**config.mk**
```make
export PLATFORM = ihp-sg13g2
export DESIGN_NAME = if_id_skid_reg
export DESIGN_NICKNAME = d
export VERILOG_FILES = /design/src/rtl/if_id_skid_reg.sv
export SDC_FILE = /design/constraint.sdc
export NUM_CORES = 1
export LEC_CHECK = 0
export BUFFER_PORTS_ARGS = -buffer_cell sg13g2_buf_1
export CORE_MARGIN = 20
export CORE_UTILIZATION = 56
export CTS_CLUSTER_DIAMETER = 100
export DETAILED_ROUTE_END_ITERATION = 7
export PLACE_DENSITY = 0.82
export SYNTH_ARGS = -nofsm -noshare
export SYNTH_HDL_FRONTEND = slang
export SYNTH_SLANG_ARGS = --single-unit
export TNS_END_PERCENT = 30
```
**constraint.sdc**
```tcl
create_clock -name clk -period 1.58 [get_ports clk]
set_input_delay 0.316 -clock clk [delete_from_list [all_inputs] [get_ports clk]]
set_output_delay 0.316 -clock clk [all_outputs]
set_load 0.05 [all_outputs]
```
**src/rtl/if_id_skid_reg.sv**
```systemverilog
// IF->ID pipeline register with valid/ready handshake.
// Two-entry buffer (main + skid) gives full throughput while in_ready depends
// only on registered state. Supports flush (squash) and bubble insertion, and
// keeps a saturating count of decode stall cycles for profiling.
module if_id_skid_reg #(
    parameter int              INSTR_W   = 32,
    parameter int              PC_W      = 32,
    parameter logic [PC_W-1:0] RESET_PC  = 32'h0000_3000,
    parameter logic [INSTR_W-1:0] NOP_INSTR = '0,
    parameter int              CNT_W     = 16
) (
    input  logic               clk,
    input  logic               reset,
    input  logic               in_valid,
    output logic               in_ready,
    input  logic [INSTR_W-1:0] in_instr,
    input  logic [PC_W-1:0]    in_pc4,
    input  logic               flush,
    output logic               out_valid,
    input  logic               out_ready,
    output logic [INSTR_W-1:0] out_instr,
    output logic [PC_W-1:0]    out_pc4,
    output logic [CNT_W-1:0]   stall_cnt
);

    // Main entry feeds decode; skid entry catches the word in flight on a stall.
    logic               mv;
    logic [INSTR_W-1:0] m_instr;
    logic [PC_W-1:0]    m_pc4;
    logic               sv;
    logic [INSTR_W-1:0] s_instr;
    logic [PC_W-1:0]    s_pc4;

    logic in_fire;
    logic out_fire;

    // The skid flag is a flop, so in_ready never sees out_ready combinationally.
    assign in_ready  = ~sv;
    assign in_fire   = in_valid & in_ready;
    assign out_fire  = mv & out_ready;

    assign out_valid = mv;
    assign out_pc4   = m_pc4;
    assign out_instr = mv ? m_instr : NOP_INSTR;

    // Buffer control: reset beats flush, flush beats normal transfer.
    always_ff @(posedge clk) begin
        if (!reset) begin
            mv      <= 1'b0;
            sv      <= 1'b0;
            m_instr <= NOP_INSTR;
            m_pc4   <= RESET_PC;
            s_instr <= NOP_INSTR;
            s_pc4   <= RESET_PC;
        end else if (flush) begin
            // A same-cycle input is accepted and discarded; pc4 is left alone.
            mv      <= 1'b0;
            sv      <= 1'b0;
            m_instr <= NOP_INSTR;
        end else if (sv) begin
            // Skid full: no input can fire, only drain skid into main.
            if (out_fire) begin
                m_instr <= s_instr;
                m_pc4   <= s_pc4;
                sv      <= 1'b0;
            end
        end else if (!mv || out_ready) begin
            // Main is empty or leaving this cycle: refill it or insert a bubble.
            if (in_fire) begin
                m_instr <= in_instr;
                m_pc4   <= in_pc4;
                mv      <= 1'b1;
            end else begin
                mv      <= 1'b0;
            end
        end else if (in_fire) begin
            // Decode stalled with main occupied: park the incoming word.
            s_instr <= in_instr;
            s_pc4   <= in_pc4;
            sv      <= 1'b1;
        end
    end

    // Count cycles where decode holds a valid instruction but is stalled.
    always_ff @(posedge clk) begin
        if (!reset) begin
            stall_cnt <= '0;
        end else if (mv && !out_ready && !flush && (stall_cnt != {CNT_W{1'b1}})) begin
            stall_cnt <= stall_cnt + 1'b1;
        end
    end

endmodule

```
# After elaboration in Yosys (flattened, before gate mapping)
# Index checks and enable logic that the tools add are counted.
# classes
add_sub_neg	1
eq_ne	2
mux	13
bitwise	6
n_reduce_logical	14
# ops
op	count
$mux W32	9
$add A16 B1 Y16 const B	1
$ne A16 B16 Y1 const B	1
$reduce_and A4 Y1	2
$mux W1	4
$not A1 Y1	4
$reduce_bool A2 Y1	2
$logic_and A1 B1 Y1	3
$logic_not A1 Y1	3
$reduce_and A3 Y1	1
$and A1 B1 Y1	2
$ne A2 B1 Y1 const B	1
$reduce_and A2 Y1	1
$reduce_or A2 Y1	1
$logic_or A1 B1 Y1	1
# totals
regBits	146
in_bits	69

# Depth between registers and ports, before layout
# Gate-level depths: netlist (run 1).
# depth
word_depth	5
mapped_depth	8

# Worst setup path after synthesis (run 1)
# OpenSTA, ideal clock, no wires.
# synth_path
kind	flip-flop to flip-flop
start	reg mv (netlist: out_valid)
end	reg stall_cnt[9]
arrival_ps	1201
t_required_ps	1458
slack_ps	257
stages_incl_launch_ff	7
period_less_slack_ps	1323
path_cell_list	dfrbpq_1 -> buf_16 -> nand2b_2 -> or4_1 -> buf_1 -> nor4_1 -> mux2_1
# synth_between
elab_chain_cells	3
# synth_lines
element	line	text
from (decl)	27	logic mv;
from (signal assigned)	49	mv <= 1'b0;
from (signal assigned)	57	mv <= 1'b0;
from (signal assigned)	72	mv <= 1'b1;
$logic_and A1 B1 Y1 (3 in series)	88	end else if (mv && !out_ready && !flush && (stall_cnt != {CNT_W{1'b1}})) begin
to (signal assigned)	89	stall_cnt <= stall_cnt + 1'b1;
to (decl)	23	output logic [CNT_W-1:0] stall_cnt
# Every way passes these cells.
# A chain may end at the register's enable or synchronous reset.

# Final worst setup path (run 1)
# layout_path
start	reg mv (netlist: out_valid)
end	out out_instr[31]
# layout_between
elab_chain_cells	1
# layout_lines
element	line	text
$mux W32	44	assign out_instr = mv ? m_instr : NOP_INSTR;
to (decl)	21	output logic [INSTR_W-1:0] out_instr,
# Every way passes these cells.

==> results by stage, run 1 <==
Status:
- The flow ran to the end, but the final reports show violations.
- The final reports fail on fanout limit.

Clock tree:
- The clock tree from TritonCTS is done.
- At the later pin of the worst-skew pair, clock insertion delay measures about 370 ps.
- The library cell used as clock root buffer is sg13g2_buf_8.
- Counting every sink on the clock net gives 146.
- The maximum buffer depth of the clock tree is 3.
- The H-tree generated during clock tree synthesis spans 5 levels.
- The clock-pin slew on the worst setup and hold paths is 20 ps.
- The buffers inserted during post-CTS setup optimization is 0.
- The total CTS buffers is just under 50.

Setup path:
- STA classifies the critical path endpoint as a primary output.
- The critical path class is register to primary output.
- The maximum fanout count along the critical path is 8.
- The worst setup path is launched from a register.
- The most numerous cell type found on the critical path is sg13g2_buf_1.
- The required time reported for the critical path endpoint is around 1300 ps.
- The signal on the critical path passes through buf_4, buf_1, and2_1, buf_1.
- The critical path's slowest cell is sg13g2_dfrbpq_1.
- The worst endpoint data arrival time is roughly 1200 ps.
- The peak per-stage delay on the critical path is roughly 230 ps.

Timing:
- After layout, the minimum clock period comes to 1480 ps.
- The worst clock skew is around 4.4 ps.
- Setup slack on the critical path of the routed design comes to 105 ps.
- The number of endpoints with negative hold slack in the final report is 0.
- The slew at the pin closest to its max-slew limit is approximately 350 ps.
- The worst max-slew margin expressed relative to the limit is 85.9%.
- The number of max-fanout violations in the final report is 1.
- Hold is met by between 100 and 150 ps.
- Setup repair after global routing left no endpoint under its margin.
- The part of the cycle the worst path needs is ~93%.
- The final setup violation count is 0.
- Based on the critical path, the design can be clocked at up to around 680 MHz.
- The max-slew violation count is 0.
- Adding up every negative setup slack in the final design gives 0 ps.

Power and ir drop:
- The power density of the placed cells is 582 nW/µm².
- Summed over all cells, the static leakage comes to roughly 480 nW.
- The worst vdd rail ir drop is a little under 5 mV.
- Power comes to a little over 10 mW.

Synth:
- By count the netlist is led by sg13g2_dfrbpq_1, sg13g2_nor2_1, sg13g2_nand2_1, sg13g2_a21oi_1, sg13g2_nor3_1.
- By area the synthesized netlist is led by sg13g2_dfrbpq_1, sg13g2_mux2_1, sg13g2_nor2_1, sg13g2_a21oi_1, sg13g2_nor3_1.
- The Yosys warning count is 1.
- The synthesized area is 13300 µm².
- The synthesized design devotes to its leading area cell type between 50% and 60% of total area.
- By instance count, the leading cell after synthesis is sg13g2_dfrbpq_1.
- The per-instance average area after synthesis is around 17 µm².
- The cell type with the largest total area after synthesis is sg13g2_dfrbpq_1.
- Counting flops and latches in the post-synthesis netlist gives approximately 150.
- For this run, the leading register cell type out of synthesis is sg13g2_dfrbpq_1.
- The synthesized instance count is between 700 and 800.
- After synthesis, the netlist uses 28 different library cells.
- The sequential-to-total area share from yosys stat is between 50% and 60%.

Layout:
- The fraction of the core area covered by cells at the end of the flow is about three quarters.
- Once layout is done, the placed cells without fillers occupy about 17000 µm².
- The share of cells above drive strength 1 is 7.57%.
- Compared with the post-synthesis result, the final layout area differs by 30.1%.
- The repair_antennas step left the layout with diodes totalling 0.
- For this run, the number of standard cells in the final layout without fillers is roughly 1200.
- The post-layout net count is about 1200.
- After filler insertion, the fill cell instance count of the layout stands at approximately 1000.

Drt:
- After detailed routing, the Metal3 layer carries roughly 11 mm of wire.
- The via-per-instance ratio is 5.21.
- The overall via count from detail_route is 6124.
- The post-route DRC violation count is 0.
- The detailed-route wire length per cell is roughly 22 µm.
- The antenna violation net count after detailed routing is 0.
- After detailed routing, the total wire length is approximately 26 mm.
- The count of TritonRoute iterations in the first routing pass is 4.
- After the first detailed-routing iteration, the DRC count stood at roughly 330.
- The detailed router put a total of approximately 14 mm of wire on Metal2.
- Summed over all nets, wire length on Metal4 after detailed routing comes to slightly above 600 µm.

GRT:
- The overflow left after global routing is 0.
- The initial antenna violation count is 0.
- The largest net degree at the start of global routing is 17.
- The number of global-route vias before repair was ~6300.
- The first-pass GRT wire length is ~40 mm.
- For this run, the total global-route usage over all layers was measured as a little under a tenth.

Floorplanning:
- The total core area is 23200 µm².
- The design received a total of 0 well taps at floorplan.
- Once the floorplan was initialized, standard cells occupied approximately 57% of the core.
- The number of rows in the core area is 40.
- The x dimension of the die is ~190 µm.
- Measured along the y axis, the die boundary spans roughly 190 µm.
- The I/O pin count is approximately 150.
- The die covers ~38000 µm².

Placed design:
- Routability-driven placement finished with a final weighted congestion of around 0.52.
- Once placement finished, the instance area stood at around 16000 µm².
- Including well taps, the total number of placed cells is approximately 1100.
- The detailed placement HPWL is 19.7 mm.
- At the placement stage, the worst setup path has a slack of 148 ps.
- Input and output buffers added on the ports amount to 150.

Worst hold path:
- The min-delay analysis places its worst path in the category primary input to register.

Flow run:
- Max-cap violations in this run came to 0.
-- flip-flops by register name, indices dropped and copies added, names as in the netlist --
name       flops
m_instr       32
out_pc4       32
out_valid      1
s_instr       32
s_pc4         32
stall_cnt     16
sv             1
-- worst max-delay path: cells and delay by family, from the launching register on --
| family | cells | cell delay (ps) |
|---|---|---|
| AND/OR/NAND/NOR | 1 | 100 |
| flip-flops | 1 | 230 |
| buffers and inverters | 3 | 470 |
-- path summary, 6_finish.rpt --
check / startpoint / end / slack (ps) / cells past startpoint
worst max-delay path: out_valid$_SDFFE_PP0P_ / out_instr[31] / 100 / 4
worst min-delay path: in_pc4[7] / s_pc4[7]$_SDFFE_PN0P_ / 120 / 3
worst max register to register: sv$_SDFF_PP0_ / out_pc4[30]$_SDFFE_PN0P_ / 270 / 7
worst min register to register: s_pc4[21]$_SDFFE_PN0P_ / s_pc4[21]$_SDFFE_PN0P_ / 300 / 2
-- kinds of logic (layout without fill, tap and decap cells) --
kind of cell,Yosys count,count (layout),synth area share [%]
simple gates,411,411,26.2
compound gates,81,81,5.70
flops,146,146,53.9
mux,70,70,9.57
other cells,1,146,0.0547
buf+inv,75,322,4.63
-- report_power, final --
part | internal, mW | switching (mW)
Sequential | 5.13 | 0.0355
Clock | 3.03 | 1.30
Combinational | 0.203 | 0.365
-- routing by layer --
| layer | track usage [%] | vias up | part of all wire, % |
|---|---|---|---|
| Metal3 | 13.7 | 103 | 41 |
| Metal2 | 24.6 | 2676 | 56 |
| Metal5 | 0 | - | 0 |
| Metal4 | 0.108 | 0 | 2.4 |
| Metal1 | - | 3345 | - |
-- final cells by class --
class | instances | area [µm²] | area share [%]
clock inverters | 14 | 76.2 | 0.441
flip-flops and latches | 146 | 7150 | 41.4
clock buffers | 49 | 1500 | 8.71
repair buffers | 246 | 1910 | 11.1
tie cells | 146 | 1060 | 6.13
multi-input cells | 562 | 5500 | 31.9
inverters | 13 | 70.8 | 0.410
-- layout by cell type (no fill, tap or decap), drive strengths merged, types with 4 or more instances in the layout --
| master | n |
|---|---|
| a221oi | 4 |
| nor3 | 72 |
| nand2 | 76 |
| a21oi | 71 |
| nand4 | 4 |
| nand2b | 68 |
| nor2b | 30 |
| tiehi | 146 |
| nor2 | 105 |
| nand3 | 8 |
| o21ai | 6 |
| nor4 | 6 |
| dfrbpq | 146 |
| and2 | 36 |
| inv | 27 |
| buf | 295 |
| mux2 | 70 |
-- repair_timing --
item / CTS / global route
hold buffers: 0 / 0
hold endpoints to repair: 0 / 0
pin swaps: 0 / 0
resized for setup: 9 / 10
endpoints found under the setup margin: 31 / 31
Note: power is estimated with default switching activity, not from simulation.
==> run 2: changes to the inputs <==
Settings changed: PLACE_DENSITY 0.82 to 0.92.
==> run 2 against run 1 <==
The run still ends with fanout limit unresolved. Die area is the same. Clock-buffer cell count is the same. Setup slack lost 20 ps. Final area is essentially flat. Total power is essentially flat. Core utilization is essentially flat. Sequential power is essentially flat. Critical path type unchanged.
==> results by stage, run 2 (synthesis results as in run 1) <==
Power and ir drop:
- Net switching is between 10% and 20% of the power.
- The relative contribution of combinational cells to total power is between 5 and 6%.
- After layout, the design draws a total of about 10 mW.
- The leakage power summed over all cells is roughly 490 nW.
- The worst vdd rail ir drop is approximately 14 mV.
- The clock power share is a little over two fifths.
- Dividing total power by cell area gives a power density of 583 nW/µm².
- The internal portion of the total power is between 8 and 9 mW.
- The proportion of power drawn by flip-flops and latches is 51.3%.
- The switching power is approximately 1.7 mW.

Setup path:
- Among all stages on the critical path, the largest delay is contributed by sg13g2_dfrbpq_1.
- The critical path goes through buf_4, buf_1, and2_1, buf_1.
- The critical path starts at out_valid$_SDFFE_PP0P_.
- The worst setup path is of the register to primary output kind.
- The kind of end point of the critical path is a primary output.
- Of all nets on the critical path, the largest fanout is 8.
- The source of the worst register-to-register timing path is out_valid$_SDFFE_PP0P_.
- The cell occurring most often along the worst timing path is sg13g2_buf_1.
- The worst setup path is launched from a register.
- The peak per-stage delay on the critical path is approximately 230 ps.
- The worst endpoint data arrival time is 1180 ps.
- The required time reported for the critical path endpoint is around 1300 ps.

Clock tree:
- The clock sink total is roughly 150.
- The number of H-tree branching levels is 5.
- TritonCTS built the clock tree.
- The library cell used as clock root buffer is sg13g2_buf_8.
- Buffers added to address setup during post-CTS repair amount to 0.
- At the later pin of the worst-skew pair, clock insertion delay measures around 370 ps.
- The total CTS buffers is 49.
- The maximum buffer depth of the clock tree is 3.
- Clock-pin slew was measured on the worst setup and hold paths at 20 ps.

Layout:
- The share of cells above drive strength 1 is 8.54%.
- The diode insertion count for antenna repair is 0.
- The area growth from synthesis to layout is 30.1%.
- The post-layout net count is ~1200.
- The library cells used most frequently in the layout, excluding fill and tap cells, are sg13g2_buf_1, sg13g2_dfrbpq_1, sg13g2_tiehi.
- Leaving out fill and tap cells, the most frequent cell in the layout is sg13g2_buf_1.
- The fraction of the core area covered by cells at the end of the flow is about three quarters.

Drt:
- The routed layout has roughly 6300 vias.
- The starting DRC count in detailed routing is 372.
- The uppermost signal routing layer after detailed routing is Metal4.
- The via-per-instance ratio is 5.40.
- Wire segments on Metal4 add up to about 920 µm in the final route.
- In the routed design, unresolved DRC markers number 0.
- Before antenna repair, the detailed router went through 5 iterations.
- After detailed routing, the total wire length is between 20 and 30 mm.
- Detailed routing placed a total of approximately 11 mm of wire on Metal3.
- In the final routing, the length of wire on Metal2 measures 15.2 mm.
- The detailed-route wire length per cell is approximately 23 µm.
- The antenna violation net count after detailed routing is 0.

Timing:
- At the pin with the least slew margin, the transition time is between 300 and 400 ps.
- The maximum frequency from static timing analysis is roughly 670 MHz.
- The number of endpoints with negative hold slack in the final report came to 0.
- Setup violations remaining at the end of the flow were counted as 0.
- The time the worst path needs with I/O delays and setup is 1500 ps.
- The max-slew violation count is 0.
- The number of max-fanout violations in the final report is 1.
- The worst clock skew is just over 7 ps.
- The final-layout setup total negative slack is 0 ps.
- The worst max-slew margin expressed relative to the limit is slightly below 90%.
- The part of the cycle the worst path needs is a little over nine tenths.
- The final worst hold slack is 131 ps.
- Setup repair after global routing left no endpoint under its margin.

Placed design:
- The congestion estimate from routability-driven global placement came to between 0.5 and 0.6.
- The HPWL after detailed placement is about 21 mm.
- In this run the tool buffered the top-level ports with 150 buffer cells.

GRT:
- The global-route usage over all layers is under 10%.
- Entering global routing, the biggest net connects 17 pins.
- The number of global-route vias before repair is between 6000 and 7000.
- The initial antenna violation count is 0.
- The first-pass GRT wire length is approximately 42 mm.
- After global routing the overflow that remains totals 0.

Flow run:
- Max-cap violations in this run came to 0.

Floorplanning:
- The total number of tap cells is 0.
- The number of rows in the core area is 40.
- The die area is ~38000 µm².
- After floorplanning, the core was sized to cover 23200 µm².
- The die is between 150 and 200 µm wide.
- The overall die height is 194 µm.
- Once the floorplan was initialized, standard cells occupied between 50% and 60% of the core.
- The I/O pin count is roughly 150.

Worst hold path:
- The worst hold path begins at in_instr[26].
- The worst hold path belongs to the class primary input to register.

Status:
- The flow ran to the end, but the final reports show violations.
- The checks that failed: fanout limit.
run 2: cell types whose count changed in the layout (fill, tap and decap cells not counted):
cell | previous run | this run
sg13g2_buf_4 | 3 | 5
sg13g2_buf_2 | 30 | 39
sg13g2_buf_1 | 210 | 194
run 2: power by group through the flow:
stage,Sequential (mW),Clock [mW],Combinational [mW]
finish,5.16,4.33,0.579
global placement,5.20,0,0.546
floorplan,5.28,0,0.301
global route,5.17,4.55,0.635
CTS,5.16,4.37,0.569
detailed placement,5.20,0,0.558
run 2: worst paths after layout:
check | to | slack, ps | cells past startpoint
max | out_instr[11] | 80 | 4
min | s_instr[26]$_SDFFE_PN0P_ | 130 | 3
max reg2reg | s_instr[12]$_SDFFE_PN0P_ | 260 | 8
min reg2reg | out_pc4[18]$_SDFFE_PN0P_ | 300 | 2
run 2: final cells by class:
type	instances	area (µm²)
flip-flops and latches	146	7150
fillers	984	5950
multi-input cells	562	5500
repair buffers	241	1910
clock buffers	49	1500
tie cells	146	1060
clock inverters	14	76.2
inverters	13	70.8
run 2: routing by layer:
metal	track usage, %	up-vias
Metal5	0	-
Metal4	0	0
Metal3	14.1	133
Metal2	26.2	2846
Metal1	-	3345
run 2: through the flow:
step                instance area (µm²)  setup WS, ps  cells
global placement                  15600           191   1107
finish                            17300          84.8   1171
CTS                               17200          1.11   1171
detailed placement                15600          71.9   1108
floorplan                         14300           257    929
global route                      17300          4.80   1171
run 2: worst max-delay path: cells and delay by family, from the launching register on:
family,cells,cell delay (ps)
buffers and inverters,3,480
flip-flops,1,230
AND/OR/NAND/NOR,1,100
run 2: what timing repair did:
action                                  CTS  global route
gates resized for setup                  17            15
cloned                                    0             0
endpoints found under the setup margin   31            31
pin swaps                                 0             0
hold buffers                              0             0
